### config.mk
export PLATFORM = asap7
export DESIGN_NAME = spmmio_arbiter
export DESIGN_NICKNAME = d
export VERILOG_FILES = /design/src/rtl/spmmio_arbiter.sv
export SDC_FILE = /design/constraint.sdc
export NUM_CORES = 1
export LEC_CHECK = 0
export BUFFER_PORTS_ARGS = -buffer_cell BUFx4_ASAP7_75t_R
export CORE_ASPECT_RATIO = 2
export CORE_MARGIN = 2
export CORE_UTILIZATION = 25
export CORNER = WC
export CTS_CLUSTER_SIZE = 20
export DETAILED_ROUTE_END_ITERATION = 10
export GPL_TIMING_DRIVEN = 0
export PLACE_DENSITY_LB_ADDON = 0.3
export SLEW_MARGIN = 10
export SYNTH_ARGS = -nofsm -noshare
export SYNTH_HDL_FRONTEND = slang
export SYNTH_SLANG_ARGS = --single-unit
### constraint.sdc
# times in ps, capacitances in fF
create_clock -name clk -period 360 [get_ports clk]
set_input_delay 18 -clock clk [delete_from_list [all_inputs] [get_ports clk]]
set_output_delay 18 -clock clk [all_outputs]
set_load 1 [all_outputs]
### src/rtl/spmmio_arbiter.sv
// spmmio_arbiter: two-master round-robin arbiter for the service-processor
// MMIO bus. Master 0 is the service CPU and master 1 is the debug/DMA engine.
// Both share one Wishbone-style slave port. Ownership lasts for a whole bus
// cycle (cyc). A watchdog ends strobes that the slave never acknowledges and
// reports them to the owner as an error.
//
// state | meaning
// IDLE  | no owner; all outputs 0; arbitrate between the cyc requests
// OWN0  | master 0 owns the slave port until m0_cyc_i drops
// OWN1  | master 1 owns the slave port until m1_cyc_i drops
module spmmio_arbiter #(
    parameter int unsigned TIMEOUT = 64
) (
    input  logic        clk,
    input  logic        reset,

    input  logic [23:0] m0_adr_i,
    input  logic        m0_stb_i,
    input  logic        m0_cyc_i,
    input  logic [3:0]  m0_sel_i,
    input  logic        m0_we_i,
    input  logic [31:0] m0_dat_i,
    output logic        m0_ack_o,
    output logic        m0_err_o,
    output logic [31:0] m0_dat_o,

    input  logic [23:0] m1_adr_i,
    input  logic        m1_stb_i,
    input  logic        m1_cyc_i,
    input  logic [3:0]  m1_sel_i,
    input  logic        m1_we_i,
    input  logic [31:0] m1_dat_i,
    output logic        m1_ack_o,
    output logic        m1_err_o,
    output logic [31:0] m1_dat_o,

    output logic [23:0] s_adr_o,
    output logic        s_stb_o,
    output logic        s_cyc_o,
    output logic [3:0]  s_sel_o,
    output logic        s_we_o,
    output logic [31:0] s_dat_o,
    input  logic        s_ack_i,
    input  logic [31:0] s_dat_i,

    output logic [1:0]  owner_o,
    output logic        timeout_o
);

    typedef enum logic [1:0] {
        IDLE = 2'd0,
        OWN0 = 2'd1,
        OWN1 = 2'd2
    } state_t;

    // Expiry fires when the count reaches TIMEOUT-1, which gives exactly
    // TIMEOUT strobe cycles before the error.
    localparam logic [15:0] WDOG_LAST = 16'(TIMEOUT - 1);

    state_t      state_q, state_d;
    logic        last_q, last_d;
    logic [15:0] wdog_q, wdog_d;

    logic        own_cyc;
    logic        own_stb;
    logic        other_cyc;
    logic        expire;

    // Select the current owner's request lines. The watchdog expires only on
    // an active strobe that the slave is not acknowledging this cycle.
    always_comb begin
        own_cyc   = 1'b0;
        own_stb   = 1'b0;
        other_cyc = 1'b0;
        case (state_q)
            OWN0: begin
                own_cyc   = m0_cyc_i;
                own_stb   = m0_stb_i;
                other_cyc = m1_cyc_i;
            end
            OWN1: begin
                own_cyc   = m1_cyc_i;
                own_stb   = m1_stb_i;
                other_cyc = m0_cyc_i;
            end
            default: begin
                own_cyc   = 1'b0;
                own_stb   = 1'b0;
                other_cyc = 1'b0;
            end
        endcase
        expire = own_cyc && own_stb && !s_ack_i && (wdog_q == WDOG_LAST);
    end

    // State, priority bit and watchdog registers.
    always_ff @(posedge clk) begin
        if (reset) begin
            state_q <= IDLE;
            last_q  <= 1'b1;
            wdog_q  <= 16'd0;
        end else begin
            state_q <= state_d;
            last_q  <= last_d;
            wdog_q  <= wdog_d;
        end
    end

    // Next state: round-robin grant from IDLE, handover when the owner drops
    // cyc, and the watchdog count.
    always_comb begin
        state_d = state_q;
        last_d  = last_q;
        wdog_d  = wdog_q;
        case (state_q)
            IDLE: begin
                wdog_d = 16'd0;
                if (m0_cyc_i && m1_cyc_i) begin
                    state_d = last_q ? OWN0 : OWN1;
                end else if (m0_cyc_i) begin
                    state_d = OWN0;
                end else if (m1_cyc_i) begin
                    state_d = OWN1;
                end
            end
            OWN0, OWN1: begin
                if (!own_cyc) begin
                    // The releasing master becomes the lowest priority. A
                    // waiting master takes over directly, without an IDLE gap.
                    last_d = (state_q == OWN1);
                    wdog_d = 16'd0;
                    if (other_cyc) begin
                        state_d = (state_q == OWN0) ? OWN1 : OWN0;
                    end else begin
                        state_d = IDLE;
                    end
                end else if (!own_stb || s_ack_i || expire) begin
                    wdog_d = 16'd0;
                end else begin
                    wdog_d = wdog_q + 16'd1;
                end
            end
            default: begin
                state_d = IDLE;
                wdog_d  = 16'd0;
            end
        endcase
    end

    // Outputs: route the owner to the slave and the slave back to the owner.
    // On expiry the strobe is pulled from the slave and the owner gets err.
    always_comb begin
        s_adr_o   = 24'd0;
        s_stb_o   = 1'b0;
        s_cyc_o   = 1'b0;
        s_sel_o   = 4'd0;
        s_we_o    = 1'b0;
        s_dat_o   = 32'd0;
        m0_ack_o  = 1'b0;
        m0_err_o  = 1'b0;
        m0_dat_o  = 32'd0;
        m1_ack_o  = 1'b0;
        m1_err_o  = 1'b0;
        m1_dat_o  = 32'd0;
        owner_o   = 2'b00;
        timeout_o = 1'b0;
        case (state_q)
            OWN0: begin
                s_adr_o   = m0_adr_i;
                s_stb_o   = m0_stb_i && !expire;
                s_cyc_o   = m0_cyc_i;
                s_sel_o   = m0_sel_i;
                s_we_o    = m0_we_i;
                s_dat_o   = m0_dat_i;
                m0_ack_o  = s_ack_i;
                m0_err_o  = expire;
                m0_dat_o  = s_ack_i ? s_dat_i : 32'd0;
                owner_o   = 2'b01;
                timeout_o = expire;
            end
            OWN1: begin
                s_adr_o   = m1_adr_i;
                s_stb_o   = m1_stb_i && !expire;
                s_cyc_o   = m1_cyc_i;
                s_sel_o   = m1_sel_i;
                s_we_o    = m1_we_i;
                s_dat_o   = m1_dat_i;
                m1_ack_o  = s_ack_i;
                m1_err_o  = expire;
                m1_dat_o  = s_ack_i ? s_dat_i : 32'd0;
                owner_o   = 2'b10;
                timeout_o = expire;
            end
            default: begin
                owner_o   = 2'b00;
            end
        endcase
    end

endmodule

==> flow_summary_export.csv, run 1 <==
group,metric,value,unit
min_path,min_path_type,"input port to register",
setup_path,path_depth,5,
drt,drtIter0Drc,93,
drt,num_vias,4436,
setup_path,startpoint,"wdog_q[12]",
pwr,irDropWorstVdd,1140,uV
synthesis,synthTopCellsByArea,"AO22x1 (27%), AND2x2 (19%), DFFHQNx1 (19%), BUFx2 (5.2%), OAI21x1 (2.8%)",
timing,hold_slack,8.20,ps
placed_design,dp_hpwl,1.69,mm
setup_path,crit_slowest_cell,"DFFHQNx1",
setup_path,crit_type,"register to primary output",
setup_path,worstPathRequired,342,ps
synthesis,async_flop_share,0,%
synthesis,synth_common_cells,"AND2x2 (66), AO22x1 (62), BUFx2 (21), DFFHQNx1 (19)",
outcome,outcome,"complete, but fails checks",
clock_tree,htree_levels,1,
cells_and_area,final_nets,773,
global_routing,m3_usage,20.5,%
placed_design,gp_congestion,0.569,
global_routing,grt_pass1_wl,2.90,mm
cells_and_area,seqCellArea,5.54,sq um
timing,post-route-period-util,120,%
setup_path,rrSetupSlack,-39,ps
floorplan,die_area,227,sq um
timing,setup_ws,-70.9,ps
synthesis,synth_top_cell_by_area,"AO22x1",
cells_and_area,antenna_cells,0,
synthesis,synth_simple_gate_area_share,37.6,%
timing,worst_slew_pin_slew,112,ps
setup_path,crit_chain,"NAND2x1, OR5x1, NOR2x1, AND5x1, BUFx4f",
placed_design,io_buffers,294,
synthesis,synth_comb_area_leader,"simple AND/OR/NAND/NOR gates",
cells_and_area,area_growth,167,%
clock_tree,cts.sinks,19,
setup_path,worstPathMaxFanout,6,
setup_path,worst_setup_path_start_kind,"register",
placed_design,dp_slack,-65.8,ps
placed_design,dp_cells,661,
global_routing,grt_overflow_total,0,
floorplan,rows,56,
timing,setup-tns-final,-6963,ps
global_routing,gr-usage-all-layers,10.4,%
timing,drv_slew,0,
synthesis,synth_compound_area_share,33.7,%
timing,fin_crit,431,ps
setup_path,endpoint,"m0_err_o",
clock_tree,path_clk_slew,33,ps
synthesis,syn_nets,416,
floorplan,initial_core_util,25.8,%
clock_tree,cts_root_buf,"BUFx4",
synthesis,synth.most_common_cell,"AND2x2",
global_routing,grt_max_degree,11,
timing,rsz0062_at_grt,"yes",
synthesis,syn_area,29.7,sq um
flow_run,max_cap_viol_count,0,
synthesis,synthAdderAreaFrac,0,%
clock_tree,tritoncts,"built",
drt,drc_errors,0,
floorplan,core,115,sq um
synthesis,synth-main-ff-cell,"DFFHQNx1",
synthesis,yosysSeqAreaShare,18.7,%
drt,routed_wl,2.14,mm
clock_tree,clockBufferDepth,2,
setup_path,r2r-start,"state_q[0]",
timing,slew_headroom,64.9,%
cells_and_area,multiInputGateArea,25.7,sq um
drt,viasPerCell,6.14,
setup_path,path_buf_inv,1,
timing,max_freq,2320,MHz
clock_tree,cts_buffers,3,
floorplan,io_pins,295,
pwr,pwr_density_cell,2790,nW/um^2
synthesis,synth_cells,255,
floorplan,die_h,19.4,um
synthesis,synth_xor_area_share,2.70,%
synthesis,ys_seq_elements,19,
setup_path,arrival,413,ps
floorplan,die_x,11.7,um
setup_path,reg2reg_to,"wdog_q[11]",
timing,final_hold_viol_count,0,
setup_path,max_stage_delay,111,ps
cells_and_area,utilization,68.7,%
cells_and_area,fillCellCount,510,
synthesis,postSynthAreaPerCell,0.116,sq um
synthesis,ys_types,25,
drt,avgRoutedWirePerCell,2.96,um
timing,fin_worst_skew,3.96,ps
global_routing,gr-usage-m4,6.51,%
clock_tree,clock_latency,74,ps
global_routing,m2_usage,16.3,%
setup_path,rr_worst_depth,7,
synthesis,synth.yosys.warnings,1,
timing,finalSetupViolCount,150,
synthesis,synth_top_area_share,27.4,%
setup_path,cp_top_family,"simple AND/OR/NAND/NOR gates",
cells_and_area,drive_gt1_share,87.4,%
drt,first_pass_iters,4,
global_routing,grt_pass1_vias,4377,
global_routing,busiest_layer,"M3",
setup_path,cp-end-kind,"primary output",
outcome,violations,"negative setup slack",
cells_and_area,layout.cells.non_filler,723,
drt,ant_nets,0,
pwr,p_leak,1770,nW
cells in the final DEF (no fill, tap or decap):
master | netlist | routed
AND2x2 | 66 | 32
AND2x4 | 0 | 37
AND2x6 | 0 | 1
AND3x1 | 7 | 4
AND3x2 | 5 | 6
AND3x4 | 0 | 2
AND4x1 | 7 | 7
AND4x2 | 5 | 5
AND5x1 | 2 | 2
AO21x1 | 5 | 5
AO22x1 | 62 | 1
AO22x2 | 0 | 61
BUFx12f | 0 | 1
BUFx2 | 21 | 20
BUFx3 | 0 | 7
BUFx4 | 0 | 197
BUFx4f | 0 | 3
BUFx6f | 2 | 147
DFFHQNx1 | 19 | 19
INVx1 | 8 | 6
INVx2 | 0 | 2
NAND2x1 | 8 | 8
NOR2x1 | 2 | 2
NOR3x1 | 1 | 1
OA21x2 | 3 | 3
OA222x2 | 1 | 1
OAI21x1 | 7 | 7
OAI22x1 | 1 | 1
OR2x2 | 4 | 4
OR3x1 | 7 | 7
OR4x1 | 6 | 6
OR5x1 | 1 | 1
XNOR2x2 | 1 | 1
XOR2x2 | 4 | 4
per-layer routing:
layer	vias to the layer above	wire length [um]
M2	2216	579
M1	1659	-
M7	-	0
M3	377	970
M5	2	272
M6	0	2
M4	182	314
metrics by stage:
stage | power (mW) | cell area, sq um
global placement | 0.149 | 63.0
floorplan | 0.0802 | 29.7
global route | 0.226 | 79.1
CTS | 0.215 | 76.9
finish | 0.220 | 79.1
detailed placement | 0.150 | 63.0
final cells by class:
cell class / instances / share of cell area, %
repair buffers: 353 / 52.1
well taps: 112 / 4.13
multi-input cells: 209 / 32.5
flip-flops and latches: 19 / 7.00
clock buffers: 4 / 0.479
plain buffers: 18 / 3.28
inverters: 8 / 0.479
power breakdown:
group	internal, mW	switching (mW)	leakage, nW
registers	0.0496	0.000479	48.9
logic	0.0976	0.0421	1720
clock network	0.0139	0.0149	5.89
flip-flops by register name (all words and copies together), names as in the netlist:
signal	count
last_q	1
wdog_q	16
state_q	2
logic make-up after synthesis:
| kind of cell | count (synthesis) |
|---|---|
| and+or+nand+nor | 121 |
| AOI/OAI and AO/OA | 79 |
| xor gates and xnor gates | 5 |
| DFF | 19 |
| buffers and inverters | 31 |
worst reg2reg max path: stages, from the launching register on:
cell	delay [ps]
DFFHQNx1	98
INVx2	24
BUFx3	31
BUFx3	24
AND4x1	48
OA222x2	70
BUFx6f	37
AND4x2	49
how the worst min path moves through the flow:
| stage | from | to | cells past startpoint |
|---|---|---|---|
| 6_report | m1_cyc_i | state_q[1] | 3 |
| 5_1_grt | m1_cyc_i | state_q[1] | 3 |
| 4_1_cts | m1_cyc_i | state_q[1] | 3 |
| 3_5_place_dp | m0_cyc_i | state_q[0] | 2 |
| 3_3_place_gp | m0_cyc_i | state_q[0] | 2 |
| 2_1_floorplan | m0_cyc_i | state_q[0] | 1 |
what timing repair did:
item / 4_1_cts / 5_1_grt
endpoints found under the setup margin: 150 / 150
gates cloned: 14 / 5
hold buffers: 3 / 0
pin swaps: 67 / 45
gates resized for setup: 354 / 85
setup buffers: 36 / 12
endpoints found under the hold margin: 2 / 0
(Power assumes the default switching activity.)
==> inputs of run 2 (changes only) <==
- CORE_UTILIZATION: 25 -> 32
- HOLD_SLACK_MARGIN: not set -> 6.0
==> run 2 against run 1 <==
Compared with the run above:
- the flow still finishes with violations (negative setup slack)
- sequential power about the same
- routed wire length increased by 9.8%
- sequential cell count unchanged
- largest cell class unchanged
==> flow_summary_export.csv, run 2 (synthesized netlist as in run 1, its figures left out) <==
group,metric,value,unit
global_routing,grt_overflow_total,0,
timing,drv_slew,0,
floorplan,die_h,17.6,um
floorplan,initial_core_util,33.2,%
timing,hold_slack,10.2,ps
floorplan,core,89.3,sq um
drt,first_pass_iters,3,
drt,drtIter0Drc,65,
cells_and_area,drive_gt1_share,87.4,%
cells_and_area,largest_register_ffs,16,
pwr,irDropWorstVdd,1020,uV
drt,viasPerCell,6.77,
timing,worst_slew_pin_slew,111,ps
pwr,p_leak,1740,nW
outcome,violations,"negative setup slack",
pwr,pwr_density_cell,2910,nW/um^2
cells_and_area,final_nets,766,
setup_path,path_buf_inv,1,
clock_tree,htree_levels,1,
clock_tree,clock_latency,75,ps
timing,max_freq,2250,MHz
timing,post-route-period-util,124,%
timing,setup_ws,-84.6,ps
timing,fin_crit,445,ps
timing,final_hold_viol_count,0,
global_routing,gr-usage-all-layers,13.5,%
setup_path,cpMostUsedCell,"OR4x1",
cells_and_area,final_common_cell,"BUFx4",
setup_path,crit_slowest_cell,"DFFHQNx1",
placed_design,gp_congestion,0.615,
global_routing,grt_pass1_vias,4503,
setup_path,worstPathMaxFanout,3,
setup_path,worstPathRequired,342,ps
floorplan,rows,49,
flow_run,max_cap_viol_count,0,
clock_tree,cts_buffers,3,
drt,routed_wl,2.35,mm
placed_design,io_buffers,294,
timing,slew_headroom,65.3,%
timing,fin_worst_skew,4.35,ps
cells_and_area,antenna_cells,0,
clock_tree,tritoncts,"built",
global_routing,grt_max_degree,12,
drt,drc_errors,0,
clock_tree,clockBufferDepth,2,
placed_design,dp_hpwl,1.69,mm
drt,num_vias,4750,
timing,rsz0062_at_grt,"yes",
placed_design,dp_slack,-63.0,ps
setup_path,arrival,427,ps
floorplan,die_x,10.8,um
cells_and_area,layout_common_cells,"BUFx4 (198), BUFx6f (133), AO22x2 (61), AND2x4 (37), AND2x2 (32)",
cells_and_area,regMostFlops,"wdog_q",
clock_tree,cts.sinks,19,
min_path,min_path_type,"input port to register",
clock_tree,path_clk_slew,33,ps
floorplan,die_area,190,sq um
cells_and_area,area_growth,162,%
setup_path,max_stage_delay,85,ps
cells_and_area,utilization,87.1,%
global_routing,grt_pass1_wl,3.07,mm
clock_tree,cts_root_buf,"BUFx4",
setup_path,cp_top_family,"simple AND/OR/NAND/NOR gates",
setup_path,crit_type,"register to primary output",
setup_path,worst_setup_path_start_kind,"register",
outcome,outcome,"complete, but fails checks",
setup_path,cp-end-kind,"primary output",
timing,finalSetupViolCount,149,
drt,avgRoutedWirePerCell,3.34,um
floorplan,io_pins,295,
setup_path,crit_chain,"OR4x1, OR4x1, NOR2x1, AND5x1, BUFx4f",
drt,ant_nets,0,
cells_and_area,largest_registers,"wdog_q (16), state_q (2), last_q (1)",
==> run 2: per-stage QoR <==
stage / instances / area (sq um) / TNS [ps] / power, mW
floorplan: 255 / 29.7 / -457 / 0.0802
CTS: 703 / 77.0 / -7604 / 0.220
detailed placement: 647 / 62.5 / -2672 / 0.150
global placement: 647 / 62.5 / -2001 / 0.149
finish: 702 / 77.8 / -7752 / 0.226
global route: 702 / 77.8 / -8762 / 0.231
==> run 2: worst register-to-register path: cells and delay by family (launching register included) <==
family	cells	stage delay, ps
buffers and inverters	4	141
AO/OA/AOI/OAI	1	66
AND/OR/NAND/NOR	2	91
flip-flops	1	94
==> run 2: repair_timing <==
action | in CTS | in global routing
endpoints found under the hold margin | 2 | 0
resized for setup | 383 | 39
setup buffers | 37 | 7
hold buffers | 3 | 0
endpoints found under the setup margin | 150 | 150
cloned | 14 | 0
pin swaps | 97 | 38
==> run 2: worst paths after layout <==
check,start,endpoint,slack (ps),cells after the start
worst max-delay path,wdog_q[0],m0_err_o,-85,5
worst min-delay path,m1_cyc_i,state_q[1],10,3
worst max register to register,state_q[1],wdog_q[9],-50,7
worst min register to register,wdog_q[14],wdog_q[14],105,2
==> run 2: where the power goes <==
group / total (mW) / switching [mW] / internal [mW]
clock: 0.0366 / 0.0158 / 0.0209
sequential: 0.0501 / 0.000473 / 0.0496
combinational: 0.140 / 0.0435 / 0.0943
total: 0.226 / 0.0598 / 0.165
==> run 2: final cells by class <==
class                           instances  area (sq um)
Inverter                                8         0.379
Multi-Input combinational cell        208          25.6
Sequential cell                        19          5.54
Buffer                                 19          2.73
Timing Repair Buffer                  346          40.1
Fill cell                             287          11.5
Clock buffer                            4         0.510
Tap cell                               98          2.86
==> run 2: per-layer routing <==
| layer | track usage, % | wire length (um) | vias up |
|---|---|---|---|
| M3 | 28.4 | 1100 | 517 |
| M2 | 22.6 | 634 | 2412 |
| M1 | - | - | 1644 |
| M4 | 7.24 | 354 | 177 |
| M5 | 7.55 | 260 | 0 |
| M6 | 0 | 0 | 0 |
| M7 | 0 | 0 | - |
==> inputs of run 3 (changes only) <==
- ABC_AREA: not set -> 1
- CORE_UTILIZATION: 32 -> 33
==> run 3 against run 2 <==
Compared with the run above:
- combinational power rose by 19%
- final area fell by 9.0%
- worst setup slack improved by 13 ps
- count of clock-buffer cells in the layout did not move
- hold slack got worse by 0.87 ps
- first-iteration DRC count rose by 45%
- the flow still finishes with violations (negative setup slack)
- critical endpoint is now m1_dat_o[14]
- register-to-register slack improved by 2 ps
- die area rose by 3.7%
- final cell count fell by 0.57%
- sequential power rose by 3%
- maximum frequency rose by 3.1%
==> flow_summary_export.csv, run 3 <==
group,metric,value,unit
clock_tree,clockBufferDepth,2,
placed_design,dp_hpwl,1.78,mm
timing,post-route-period-util,120,%
timing,fin_worst_skew,3.88,ps
outcome,outcome,"complete, but fails checks",
drt,avgRoutedWirePerCell,2.84,um
global_routing,grt_pass1_wl,2.70,mm
setup_path,worstPathMaxFanout,6,
setup_path,arrival,413,ps
synthesis,synth.yosys.warnings,1,
pwr,pwr_density_cell,3490,nW/um^2
timing,worst_slew_pin_slew,132,ps
drt,routed_wl,1.98,mm
cells_and_area,drive_gt1_share,76.3,%
cells_and_area,seqCellArea,5.54,sq um
floorplan,io_pins,295,
timing,final_hold_viol_count,0,
global_routing,grt_pass1_vias,3937,
global_routing,gr-usage-all-layers,11.3,%
synthesis,synth.most_common_cell,"AND2x2",
pwr,total_power,247,uW
synthesis,synth_cells,273,
synthesis,yosysSeqAreaShare,17.2,%
cells_and_area,area_growth,120,%
floorplan,core,95.2,sq um
setup_path,crit_slowest_cell,"DFFHQNx1",
synthesis,syn_area,32.3,sq um
placed_design,io_buffers,294,
drt,first_pass_iters,4,
synthesis,async_flop_share,0,%
synthesis,ys_types,26,
synthesis,synth_top_cell_by_area,"AO22x1",
floorplan,initial_core_util,33.9,%
timing,slew_headroom,58.8,%
setup_path,crit_chain,"INVx2, NAND2x2, NOR2x2, BUFx3, AND2x2, BUFx4",
clock_tree,cts_buffers,3,
clock_tree,htree_levels,1,
synthesis,syn_nets,434,
setup_path,path_buf_inv,3,
cells_and_area,design_area,70.8,sq um
synthesis,synthTopCellsByArea,"AO22x1 (25%), AND2x2 (19%), DFFHQNx1 (17%), BUFx2 (4.1%), NAND3x1 (4.0%)",
cells_and_area,fillCellCount,484,
timing,drv_slew,0,
placed_design,dp_cells,669,
floorplan,die_area,198,sq um
outcome,violations,"negative setup slack",
setup_path,cp-end-kind,"primary output",
clock_tree,cts_root_buf,"BUFx4",
synthesis,ys_seq_elements,19,
clock_tree,cts.sinks,19,
floorplan,die_h,18.0,um
global_routing,grt_overflow_total,0,
cells_and_area,utilization,74.4,%
placed_design,place_area,65.2,sq um
cells_and_area,final_nets,758,
timing,rsz0062_at_grt,"yes",
drt,drc_errors,0,
clock_tree,tritoncts,"built",
drt,num_vias,4181,
pwr,p_leak,1340,nW
floorplan,rows,51,
synthesis,synth-main-ff-cell,"DFFHQNx1",
cells_and_area,largest_register_ffs,16,
clock_tree,path_clk_slew,33,ps
floorplan,die_x,11.0,um
cells_and_area,layout_common_cells,"BUFx4 (277), AND2x2 (60), AO22x1 (58), BUFx6f (28), DFFHQNx1 (19)",
setup_path,max_stage_delay,101,ps
timing,finalSetupViolCount,148,
flow_run,max_cap_viol_count,0,
cells_and_area,final_common_cell,"BUFx4",
pwr,irDropWorstVdd,1170,uV
cells_and_area,antenna_cells,0,
cells_and_area,layout.cells.non_filler,698,
setup_path,worst_setup_path_start_kind,"register",
synthesis,synth_common_cells,"AND2x2 (71), AO22x1 (61), DFFHQNx1 (19), INVx1 (19), BUFx2 (18)",
timing,hold_slack,9.36,ps
cells_and_area,regMostFlops,"wdog_q",
synthesis,postSynthAreaPerCell,0.118,sq um
drt,ant_nets,0,
setup_path,worstPathRequired,342,ps
timing,fin_crit,431,ps
timing,max_freq,2320,MHz
timing,setup_ws,-71.3,ps
setup_path,crit_type,"register to primary output",
drt,viasPerCell,5.99,
min_path,min_path_type,"input port to register",
clock_tree,clock_latency,74,ps
cells_and_area,largest_registers,"wdog_q (16), state_q (2), last_q (1)",
synthesis,synth_top_area_share,24.8,%
cells_and_area,multiInputGateArea,25.6,sq um
setup_path,cp_top_family,"buffers and inverters",
drt,drtIter0Drc,94,
placed_design,gp_congestion,0.644,
global_routing,grt_max_degree,11,
[run 3: cell types whose count changed in the layout (fill, tap and decap cells not counted), moves of 11 or more]
| cell | before | now |
|---|---|---|
| AND2x2 | 32 | 60 |
| AND2x4 | 37 | 11 |
| AO22x1 | 1 | 58 |
| AO22x2 | 61 | 3 |
| BUFx4 | 198 | 277 |
| BUFx6f | 133 | 28 |
| INVx1 | 6 | 17 |
| NOR2x2 | 0 | 14 |
[run 3: per-stage QoR]
stage	setup WS [ps]	setup TNS [ps]
2_1_floorplan	-9.87	-86.7
4_1_cts	-65.1	-8131
6_report	-71.3	-8879
3_5_place_dp	-49.5	-4284
3_3_place_gp	-43.3	-3411
5_1_grt	-86.0	-11105
[run 3: per-layer routing]
metal,GRT usage (%),wire (um)
M7,0,0
M4,11.7,398
M5,6.11,202
M2,16.4,522
M3,21.9,860
M6,0,0
[run 3: repair_timing]
action	4_1_cts	5_1_grt
endpoints found under the setup margin	148	149
gates resized for setup	53	59
hold buffers	2	0
hold endpoints to repair	4	0
setup buffers	15	5
pin swaps	11	13
gates cloned	1	2
[run 3: worst reg2reg max path: stages (launching register included)]
cell	delay, ps
DFFHQNx1	101
INVx2	36
NAND2x2	43
OAI22x1	36
NAND2x2	34
BUFx3	35
NOR2x2	18
NAND2x2	38
BUFx6f	47
NOR2x2	17
[run 3: power by group]
group / switching [mW] / internal (mW)
Clock: 0.0152 / 0.0139
Combinational: 0.0570 / 0.109
Sequential: 0.000912 / 0.0504
Total: 0.0731 / 0.173
[run 3: cell type report]
| class | count | area share (%) |
|---|---|---|
| multi-input cells | 214 | 36.2 |
| flip-flops and latches | 19 | 7.83 |
| inverters | 21 | 1.44 |
| clock buffers | 4 | 0.535 |
| well taps | 102 | 4.20 |
| repair buffers | 318 | 46.5 |
| plain buffers | 19 | 3.25 |
| repair inverters | 1 | 0.0824 |
[run 3: path summary, 6_finish.rpt]
| kind | startpoint | to | slack, ps | depth (start not counted) |
|---|---|---|---|---|
| hold / removal | m1_cyc_i | state_q[1] | 9 | 3 |
| setup reg to reg | state_q[1] | wdog_q[8] | -48 | 9 |
| hold reg to reg | last_q | last_q | 113 | 2 |
| setup / recovery | state_q[1] | m1_dat_o[14] | -71 | 6 |
[run 3: cells by family after synthesis]
logic type      Yosys count  synth area share (%)
buf+inv                  40                  7.82
flops                    19                  17.2
compound gates           78                  30.9
xor+xnor                 11                  5.47
simple gates            125                  38.6
